<file path="src/rtl/fetch_sequencer.sv">
// Instruction fetch / PC sequencer with MIPS branch delay slot and halt-on-jump-to-zero.
// Optional misaligned-redirect fault detection is enabled by defining FETCH_ALIGN_CHECK_EN.
module fetch_sequencer #(
    parameter logic [31:0] RESET_VECTOR = 32'hBFC00000
) (
    input  logic        clk,
    input  logic        reset,
    output logic [31:0] address,
    output logic        read,
    input  logic        waitrequest,
    input  logic [31:0] readdata,
    output logic [31:0] inst,
    output logic        inst_valid,
    output logic [31:0] pc,
    output logic [31:0] link_addr,
    input  logic        exec_done,
    input  logic        jumptrue,
    input  logic        branchtrue,
    input  logic        jrtrue,
    input  logic [31:0] rs_data,
    output logic        active,
    output logic        fetch_fault
);

    typedef enum logic [1:0] {IDLE, FETCH, EXEC, HALTED} state_t;

    state_t      state;
    logic [31:0] redirect;
    logic        delay_pending;
    logic [31:0] pc4;
    logic [31:0] target;
    logic        redir_any;

    assign pc4       = pc + 32'd4;
    assign link_addr = pc + 32'd8;
    assign redir_any = jrtrue | jumptrue | branchtrue;

    always_comb begin
        target = 32'd0;
        if (jrtrue)
            target = rs_data;
        else if (jumptrue)
            target = {pc4[31:28], inst[25:0], 2'b00};
        else if (branchtrue)
            target = pc4 + {{14{inst[15]}}, inst[15:0], 2'b00};
`ifndef FETCH_ALIGN_CHECK_EN
        target[1:0] = 2'b00;
`endif
    end

`ifdef FETCH_ALIGN_CHECK_EN
    logic fault_q;
    assign fetch_fault = fault_q;
`else
    assign fetch_fault = 1'b0;
`endif

    always_ff @(posedge clk) begin
        if (!reset) begin
            state         <= IDLE;
            pc            <= RESET_VECTOR;
            address       <= RESET_VECTOR;
            read          <= 1'b0;
            inst          <= 32'd0;
            inst_valid    <= 1'b0;
            active        <= 1'b1;
            delay_pending <= 1'b0;
            redirect      <= 32'd0;
`ifdef FETCH_ALIGN_CHECK_EN
            fault_q       <= 1'b0;
`endif
        end else begin
            case (state)
                IDLE: begin
                    state   <= FETCH;
                    read    <= 1'b1;
                    address <= pc;
                end
                FETCH: begin
                    if (!waitrequest) begin
                        inst       <= readdata;
                        read       <= 1'b0;
                        inst_valid <= 1'b1;
                        state      <= EXEC;
                    end
                end
                EXEC: begin
                    if (exec_done) begin
                        inst_valid <= 1'b0;
                        if (!delay_pending) begin
                            if (redir_any) begin
                                redirect      <= target;
                                delay_pending <= 1'b1;
                            end
                            pc      <= pc4;
                            address <= pc4;
                            read    <= 1'b1;
                            state   <= FETCH;
                        end else begin
                            // delay slot retires: its own redirect inputs are ignored
                            delay_pending <= 1'b0;
                            pc            <= redirect;
`ifdef FETCH_ALIGN_CHECK_EN
                            if (redirect[1:0] != 2'b00) begin
                                fault_q <= 1'b1;
                                active  <= 1'b0;
                                state   <= HALTED;
                            end else
`endif
                            if (redirect == 32'd0) begin
                                active <= 1'b0;
                                state  <= HALTED;
                            end else begin
                                address <= redirect;
                                read    <= 1'b1;
                                state   <= FETCH;
                            end
                        end
                    end
                end
                default: ;
            endcase
        end
    end

endmodule

</file>
<file path="config.mk">
export PLATFORM = ihp-sg13g2
export DESIGN_NAME = fetch_sequencer
export DESIGN_NICKNAME = d
export VERILOG_FILES = /design/src/rtl/fetch_sequencer.sv
export SDC_FILE = /design/constraint.sdc
export NUM_CORES = 1
export LEC_CHECK = 0
export ABC_CLOCK_PERIOD_IN_PS = 2200
export CAP_MARGIN = 20
export CORE_UTILIZATION = 30
export DETAILED_ROUTE_END_ITERATION = 7
export DONT_BUFFER_PORTS = 1
export SYNTH_ARGS = -nofsm -noshare
export SYNTH_HDL_FRONTEND = slang
export SYNTH_SLANG_ARGS = --single-unit
</file>
<file path="constraint.sdc">
create_clock -name clk -period 2.2 [get_ports clk]
set_input_delay 0 -clock clk [delete_from_list [all_inputs] [get_ports clk]]
set_output_delay 0 -clock clk [all_outputs]
set_load 0.03 [all_outputs]
</file>
* Yosys cells after proc, flatten, opt, wreduce, memory -nomap -nowiden *
Index checks and enable logic that the tools add are counted.

word-level totals
  logic and storage cells = 57
  register bits = 132
  output and inout port bits = 132

operators by class
  $add $sub $neg = 3
  equality and inequality tests = 5
  reductions and logical operators = 13
  muxes and demuxes = 23
  bitwise operators = 4

operators by type and width
  operator                                                          number
  32-bit 2-to-1 mux                                                 7
  32-bit one-hot mux with 2 select lines                            1
  32-bit by 3-bit adder with 32-bit output (second input constant)  1
  32-bit adder                                                      1
  32-bit by 4-bit adder with 32-bit output (second input constant)  1
  32-bit zero test                                                  1
  4-bit AND reduction                                               3
  3-bit AND reduction                                               3
  1-bit 2-to-1 mux                                                  8
  2-bit 2-to-1 mux                                                  4
  2-bit one-hot mux with 3 select lines                             1
  2-bit != test (second input constant)                             2
  2-bit AND reduction                                               2
  2-bit nonzero test                                                2
  3-bit != test (second input constant)                             1
  1-bit one-hot mux with 3 select lines                             1
  3-bit nonzero test                                                1
  2-bit by 1-bit == test with 1-bit output (second input constant)  1
  2-bit == test (second input constant)                             1
  2-bit zero test                                                   1
  1-bit inverter                                                    2
  1-bit OR                                                          2
  1-bit one-hot mux with 2 select lines                             1

* Logic depth before layout (Yosys ltp) *
Gate-level depths: netlist (run 1).

  depth in word-level cells = 5
  depth in mapped cells = 17

* Least setup slack after synthesis (run 1) *
Ideal clock, no wire load.

  path kind = register -> register
  start = reg pc[6]
  end = reg redirect[28]
  stages on the path, launching flop included = 15
  setup slack = -0.143 ns
  buffers on the path = 2
  data required time = 2.072 ns
  period minus slack after synthesis = 2.343 ns
  arrival = 2.215 ns
  path through = dfrbpq_1 -> buf_8 -> nand4_1 -> nor4_2 -> xnor2_1 -> nor2b_2 -> a21o_1 -> or3_1 -> a21o_1 -> buf_4 -> a221oi_1 -> o21ai_1 -> mux2_1 -> xnor2_1 -> o21ai_1

between the ends
  word-level cells in the longest chain between the ends = 5

ends and longest elaborated chain
  item                                          RTL line  source
  start, declared                               14        output logic [31:0] pc,
  start signal, assigned                        95        pc <= pc4;
  start signal, assigned                        102       pc <= redirect;
  32-bit by 3-bit adder with 32-bit output (*)  34        assign pc4 = pc + 32'd4;
  32-bit adder                                  45        target = pc4 + {{14{inst[15]}}, inst[15:0], 2'b00};
  32-bit 2-to-1 mux                             44        else if (branchtrue)
  32-bit 2-to-1 mux (*)                         42        else if (jumptrue)
  32-bit 2-to-1 mux (*)                         40        if (jrtrue)
  end signal, assigned                          92        redirect <= target;
  end, declared                                 28        logic [31:0] redirect;

Mark *: on every way between the ends. The rest lies on a longest branch, timed or not.
A chain may end at the register's enable or synchronous reset.

* Worst setup path in the final report (run 1) *
  start = reg pc[2]
  end = reg redirect[23]

between the ends
  word-level cells in the longest chain between the ends = 5

ends and longest elaborated chain
  item                                      RTL line
  32-bit by 3-bit adder with 32-bit output  34
  32-bit adder                              45
  32-bit 2-to-1 mux                         44
  32-bit 2-to-1 mux                         42
  32-bit 2-to-1 mux                         40

Every way passes these cells.

==> results of run 1 <==
worst max path at each step:
stage | startpoint | end | slack (ns) | depth (start not counted)
detailed placement | pc[4]$_SDFFE_PN0P_ | redirect[26]$_SDFFE_PN0P_ | -0.21 | 14
global placement | pc[4]$_SDFFE_PN0P_ | redirect[26]$_SDFFE_PN0P_ | -0.11 | 14
floorplan | pc[3]$_SDFFE_PN0P_ | redirect[28]$_SDFFE_PN0P_ | -0.05 | 14
CTS | pc[5]$_SDFFE_PN0P_ | redirect[18]$_SDFFE_PN0P_ | -0.11 | 16
finish | pc[2]$_SDFFE_PN0P_ | redirect[23]$_SDFFE_PN0P_ | -0.24 | 18
global route | pc[2]$_SDFFE_PN0P_ | redirect[28]$_SDFFE_PN0P_ | -0.34 | 17
logic make-up after synthesis:
kind of cell,synth area share
other cells,0.000818
buf+inv,0.0734
xor+xnor,0.0638
mux,0.0215
compound gates,0.189
simple gates,0.287
flops,0.365
flip-flops by register name, summed over array words and instances, names as in the netlist:
register       count
active             1
address           32
delay_pending      1
inst              32
inst_valid         1
pc                32
read               1
redirect          30
state              2
placed cells by master, fill, tap and decap left out, types with 10 or more instances in the layout:
master           n
nand2_1        209
buf_1          322
xnor2_1         60
a22oi_1         33
buf_4           10
mux2_1          20
tiehi          132
a21oi_1        124
and2_1          33
or2_1           13
inv_1           35
nor3_2          12
a21oi_2         15
dfrbpq_1       123
buf_2           48
buf_8           57
nand4_1         34
o21ai_1        120
nor2_1          90
nand2b_1        34
nor4_1          13
a221oi_1        25
nand3_1         49
nor3_1          39
nor2b_1         12
dlygate4sd3_1   97
xor2_1          18
a21o_1          21
buf_16          16
worst reg2reg max path, stage delays in order (launching register included):
cell and delay (ns):
dfrbpq_2 0.21, buf_2 0.09, buf_8 0.08, buf_2 0.08, o21ai_1 0.16, a21oi_1 0.11
a22oi_1 0.14, a21o_1 0.17, a221oi_1 0.09, buf_2 0.11, and2_2 0.10, a21o_2 0.16
buf_2 0.09, buf_8 0.07, a22oi_1 0.12, a22oi_1 0.12, xnor2_1 0.19, nor3_2 0.14
o21ai_1 0.09
per-stage QoR:
stage / area (µm²) / hold slack [ns] / cells
5_1_grt: 24400 / 0.0429 / 1881
2_1_floorplan: 18800 / 0.106 / 1467
4_1_cts: 23800 / 0.00793 / 1837
3_3_place_gp: 20200 / 0.108 / 1644
6_report: 24400 / 0.00753 / 1881
3_5_place_dp: 20200 / 0.113 / 1644
cell type report:
type / count / area (µm²)
fill: 3617 / 33400
multi-input combinational: 1031 / 10200
sequential: 132 / 6480
timing repair buffer: 499 / 5050
clock buffer: 51 / 1520
tie: 133 / 965
inverter: 31 / 169
clock inverter: 4 / 21.8
metal layers:
layer / GRT usage / up-vias / wire length, µm
Metal3: 0.171 / 482 / 28900
Metal2: 0.206 / 5501 / 25900
Metal1: - / 5669 / -
Metal4: 0.00733 / 17 / 3130
Metal5: 0.000582 / - / 188
timing repair:
action	in CTS	in global routing
resized for setup	28	62
setup buffers	44	41
pin swaps	54	104
endpoints found under the setup margin	28	48
hold endpoints to repair	103	3
hold buffers	99	1
power breakdown:
group	switching [mW]	internal, mW
combinational	0.421	0.287
clock	0.964	2.17
sequential	0.115	3.33
total	1.50	5.79
==> flow_summary.toml, run 1 <==
[timing]
setup_viol = 22
rsz0062_at_grt = "yes"
hold_viol = 0
max_freq_mhz = 411
slew_headroom = 0.821
slew_viol_final = 0
finalWorstSetupSlack_ns = -0.236
finalCriticalPeriod_ns = 2.44
drv_fanout = 1
fin_crit_sh = 1.11
setup_tns_ns = -3.11
finClkSkew_ns = 0.0121
worst_pin_slew_ns = 0.448

[floorplanning]
dieArea_um2 = 77400
start_util = 0.307
nWellTaps = 0
die_w_um = 278
die_h_um = 278
row_count = 63
core-area_um2 = 57800
ios = 203

[clock_tree]
numCtsBuffers = 49
cts_tree = "built"
cts_max_path_buffers = 3
htreeDepth = 5
path_clk_slew_ns = 0.03
clock_latency_ns = 0.38
cts_root_buf = "buf_8"
clkSinkCount = 132

[pwr]
p_leak_nw = 2230
p_per_area_nw_per_um2 = 298
max-vdd-ir-drop_v = 0.00505
finalPower_mw = 7.29

[synth]
synth_area_leaders = "dfrbpq_1 36%, nand2_1 8.7%, a21oi_1 7.1%, o21ai_1 6.1%, xnor2_1 4.9%"
synth.largest_area_cell = "dfrbpq_1"
synth_common_cells = "213 x nand2_1, 139 x a21oi_1, 132 x dfrbpq_1, 120 x o21ai_1, 119 x buf_1"
synth-seq-area-share = 0.365
synth_most_common_cell = "nand2_1"
ys_ff_latch = 132
syn_area_um2 = 17700
ys.warnings.count = 1
syn_avg_cell_area_um2 = 13.3
netlist.area_leader.share = 0.365
yosys_most_used_dff = "dfrbpq_1"
synthCells = 1336
ys_types = 34

[critical_path]
crit_path_frequent_cell = "buf_2"
slowest_stage = "dfrbpq_2"
crit_type = "flop to flop"
max_stage_delay_ns = 0.21
r2r_cells = 18
crit_buf_inv = 6
crit_chain = "buf_2 -> buf_8 -> buf_2 -> o21ai_1 -> a21oi_1 -> a22oi_1 -> a21o_1 -> a221oi_1 -> buf_2 -> and2_2 -> a21o_2 -> buf_2 -> buf_8 -> a22oi_1 -> a22oi_1 -> xnor2_1 -> nor3_2 -> o21ai_1"
cp_top_family = "compound AO/OA/AOI/OAI gates"
start_kind = "flop"
critPathRequiredTime_ns = 2.45
crit_fanout = 5
cp.arrival_ns = 2.68
end_kind = "flop"
reg2reg_from = "pc[2]$_SDFFE_PN0P_"
r2r_slack_ns = -0.24
r2r_end = "redirect[23]$_SDFFE_PN0P_"

[status]
outcome = "finished with violations"
violations = "fanout limit, setup timing"

[cells_and_area]
finalNetCount = 1948
syn_to_final_growth_pct = 37.6
final_util = 0.422
diodes = 0
drive_above_1_share = 0.102

[route]
viasPerCell = 6.20
dr.pass1.iters = 5
wl_per_cell_um = 30.9
ant_nets = 0
routed_wl_um = 58000
drc = 0
drt-initial-drc-count = 815
routed-via-count = 11700

[global_routing]
track_usage = 0.0954
grt_pass1_vias = 11400
grt.overflow.total = 0
grt_max_degree = 46
grt_pass1_wl_um = 83900
antenna_found_initial = 0

[worst_hold_path]
hold_path.class = "primary input to flop"
whs_path_depth = 5
min_from = "jumptrue"
worstHoldEndpoint = "redirect[14]$_SDFFE_PN0P_"

[placement]
place_ws_ns = -0.213
dp_hpwl_um = 43600
gp_congestion = 0.561
io_buffers = 0

[flow_run]
drv_cap = 0
Power figures use the tool's default switching activity.
==> inputs of run 2 (changes only) <==
SETUP_SLACK_MARGIN = 0.4   (was not set)
==> flow_summary.toml, run 2 (same netlist as run 1, synthesis figures left out) <==
[critical_path]
crit_path_frequent_cell = "a221oi_1"
max_stage_delay_ns = 0.22
crit_buf_inv = 6
r2r_slack_ns = -0.29
slowest_stage = "dfrbpq_2"
start_kind = "flop"
critPathRequiredTime_ns = 2.44
crit_fanout = 7
cp_top_family = "compound AO/OA/AOI/OAI gates"
end_kind = "flop"
cp.arrival_ns = 2.73
crit_chain = "and4_2 -> buf_1 -> buf_8 -> buf_16 -> a221oi_1 -> or2_1 -> a221oi_1 -> a221oi_1 -> buf_2 -> and2_1 -> a21o_2 -> a221oi_1 -> buf_1 -> o21ai_1 -> buf_1 -> mux2_1 -> xnor2_1 -> o21ai_1"
crit_type = "flop to flop"

[pwr]
finalPower_mw = 7.31
p_per_area_nw_per_um2 = 289
max-vdd-ir-drop_v = 0.00686
power_switching_mw = 1.50
comb_power_share = 0.097
p_clk_frac = 0.432
intPower_mw = 5.80
swShare = 0.206
p_leak_nw = 2190
p_seq_frac = 0.471

[clock_tree]
cts_tree = "built"
cts_max_path_buffers = 3
cts_root_buf = "buf_8"
numCtsBuffers = 49
htreeDepth = 5
clkSinkCount = 132
path_clk_slew_ns = 0.03
clock_latency_ns = 0.38

[placement]
place_ws_ns = -0.167
io_buffers = 0
dp_hpwl_um = 43800
gp_congestion = 0.550
placed_cell_area_um2 = 20300

[timing]
max_freq_mhz = 401
setup_viol = 24
finalCriticalPeriod_ns = 2.49
hold_ws_ns = -0.0197
worst_pin_slew_ns = 0.368
slew_headroom = 0.853
slew_viol_final = 0
finClkSkew_ns = 0.00991
rsz0062_at_grt = "yes"
finalWorstSetupSlack_ns = -0.291
fin_crit_sh = 1.13
hold_viol = 3
drv_fanout = 2

[floorplanning]
ios = 203
core-area_um2 = 57800
start_util = 0.307
die_w_um = 278
die_h_um = 278
nWellTaps = 0
dieArea_um2 = 77400
row_count = 63

[global_routing]
grt_busiest_layer = "Metal2"
antenna_found_initial = 1
grt_use_metal3 = 0.167
grt_pass1_vias = 11400
grt.overflow.total = 0
grt_max_degree = 56
gr-usage-metal4 = 0.00261
grt_pass1_wl_um = 83200
track_usage = 0.0947
use_metal2 = 0.210

[cells_and_area]
layout_common_cells = "375 x buf_1, 193 x nand2_1, 132 x tiehi"
syn_to_final_growth_pct = 42.3
reg.largest.list = "address x32, inst x32, pc x32"
drive_above_1_share = 0.126
finalNetCount = 2002
final_common_cell = "buf_1"
stdcell_area_um2 = 25200
diodes = 0

[route]
viasPerCell = 6.09
wl_metal3_um = 28400
routed_wl_um = 58400
dr.pass1.iters = 5
drt-initial-drc-count = 947
drc = 0
wl_metal4_um = 3890
ant_nets = 0
routed-via-count = 11800
metal2_length_um = 25700
wl_per_cell_um = 30.2

[status]
outcome = "finished with violations"
violations = "hold timing, fanout limit, setup timing"

[worst_hold_path]
hold_path.class = "primary input to flop"

[flow_run]
drv_cap = 0
## run 2: final timing paths
check	startpoint	endpoint	cells after the start
max	pc[3]$_SDFFE_PN0P_	redirect[28]$_SDFFE_PN0P_	18
min reg2reg	redirect[11]$_SDFFE_PN0P_	redirect[11]$_SDFFE_PN0P_	2
max reg2reg	pc[3]$_SDFFE_PN0P_	redirect[28]$_SDFFE_PN0P_	18
min	reset	redirect[6]$_SDFFE_PN0P_	3
## run 2: layout make-up
type	count	area, µm²
multi-input combinational	1031	10400
inverter	31	176
clock buffer	54	1540
clock inverter	4	21.8
timing repair buffer	553	5660
tie	133	965
sequential	132	6500
fill	3563	32600
## run 2: power by group through the flow
stage	logic, mW	clock network [mW]	registers, mW
after floorplan	0.378	0	3.46
after global placement	0.525	0	3.47
after detailed placement	0.534	0	3.47
after CTS	0.658	3.17	3.45
after global routing	0.767	3.29	3.45
final	0.707	3.15	3.44
## run 2: per-stage QoR
step,instances,hold slack [ns],TNS (ns),utilization
finish,1938,-0.0197,-3.78,0.436
CTS,1878,-0.270,-0.865,0.422
global route,1938,0.0306,-7.60,0.436
detailed placement,1643,0.110,-2.12,0.351
global placement,1643,0.109,-0.811,0.351
floorplan,1467,0.106,-0.0778,-
## run 2: what timing repair did
item,in CTS,in global routing
pin swaps,74,64
setup endpoints to repair,64,83
endpoints found under the hold margin,98,32
hold buffers,96,5
setup buffers,81,49
gates resized for setup,66,77
## run 2: tightest hold or removal path, stage by stage
cell and delay [ns]:
inv_1 0.08, buf_1 0.14, a21oi_1 0.05
## run 2: metal layers
layer   share of wire  vias up
Metal3           0.49      568
Metal4          0.067       24
Metal1              -     5778
Metal5         0.0063        -
Metal2           0.44     5440
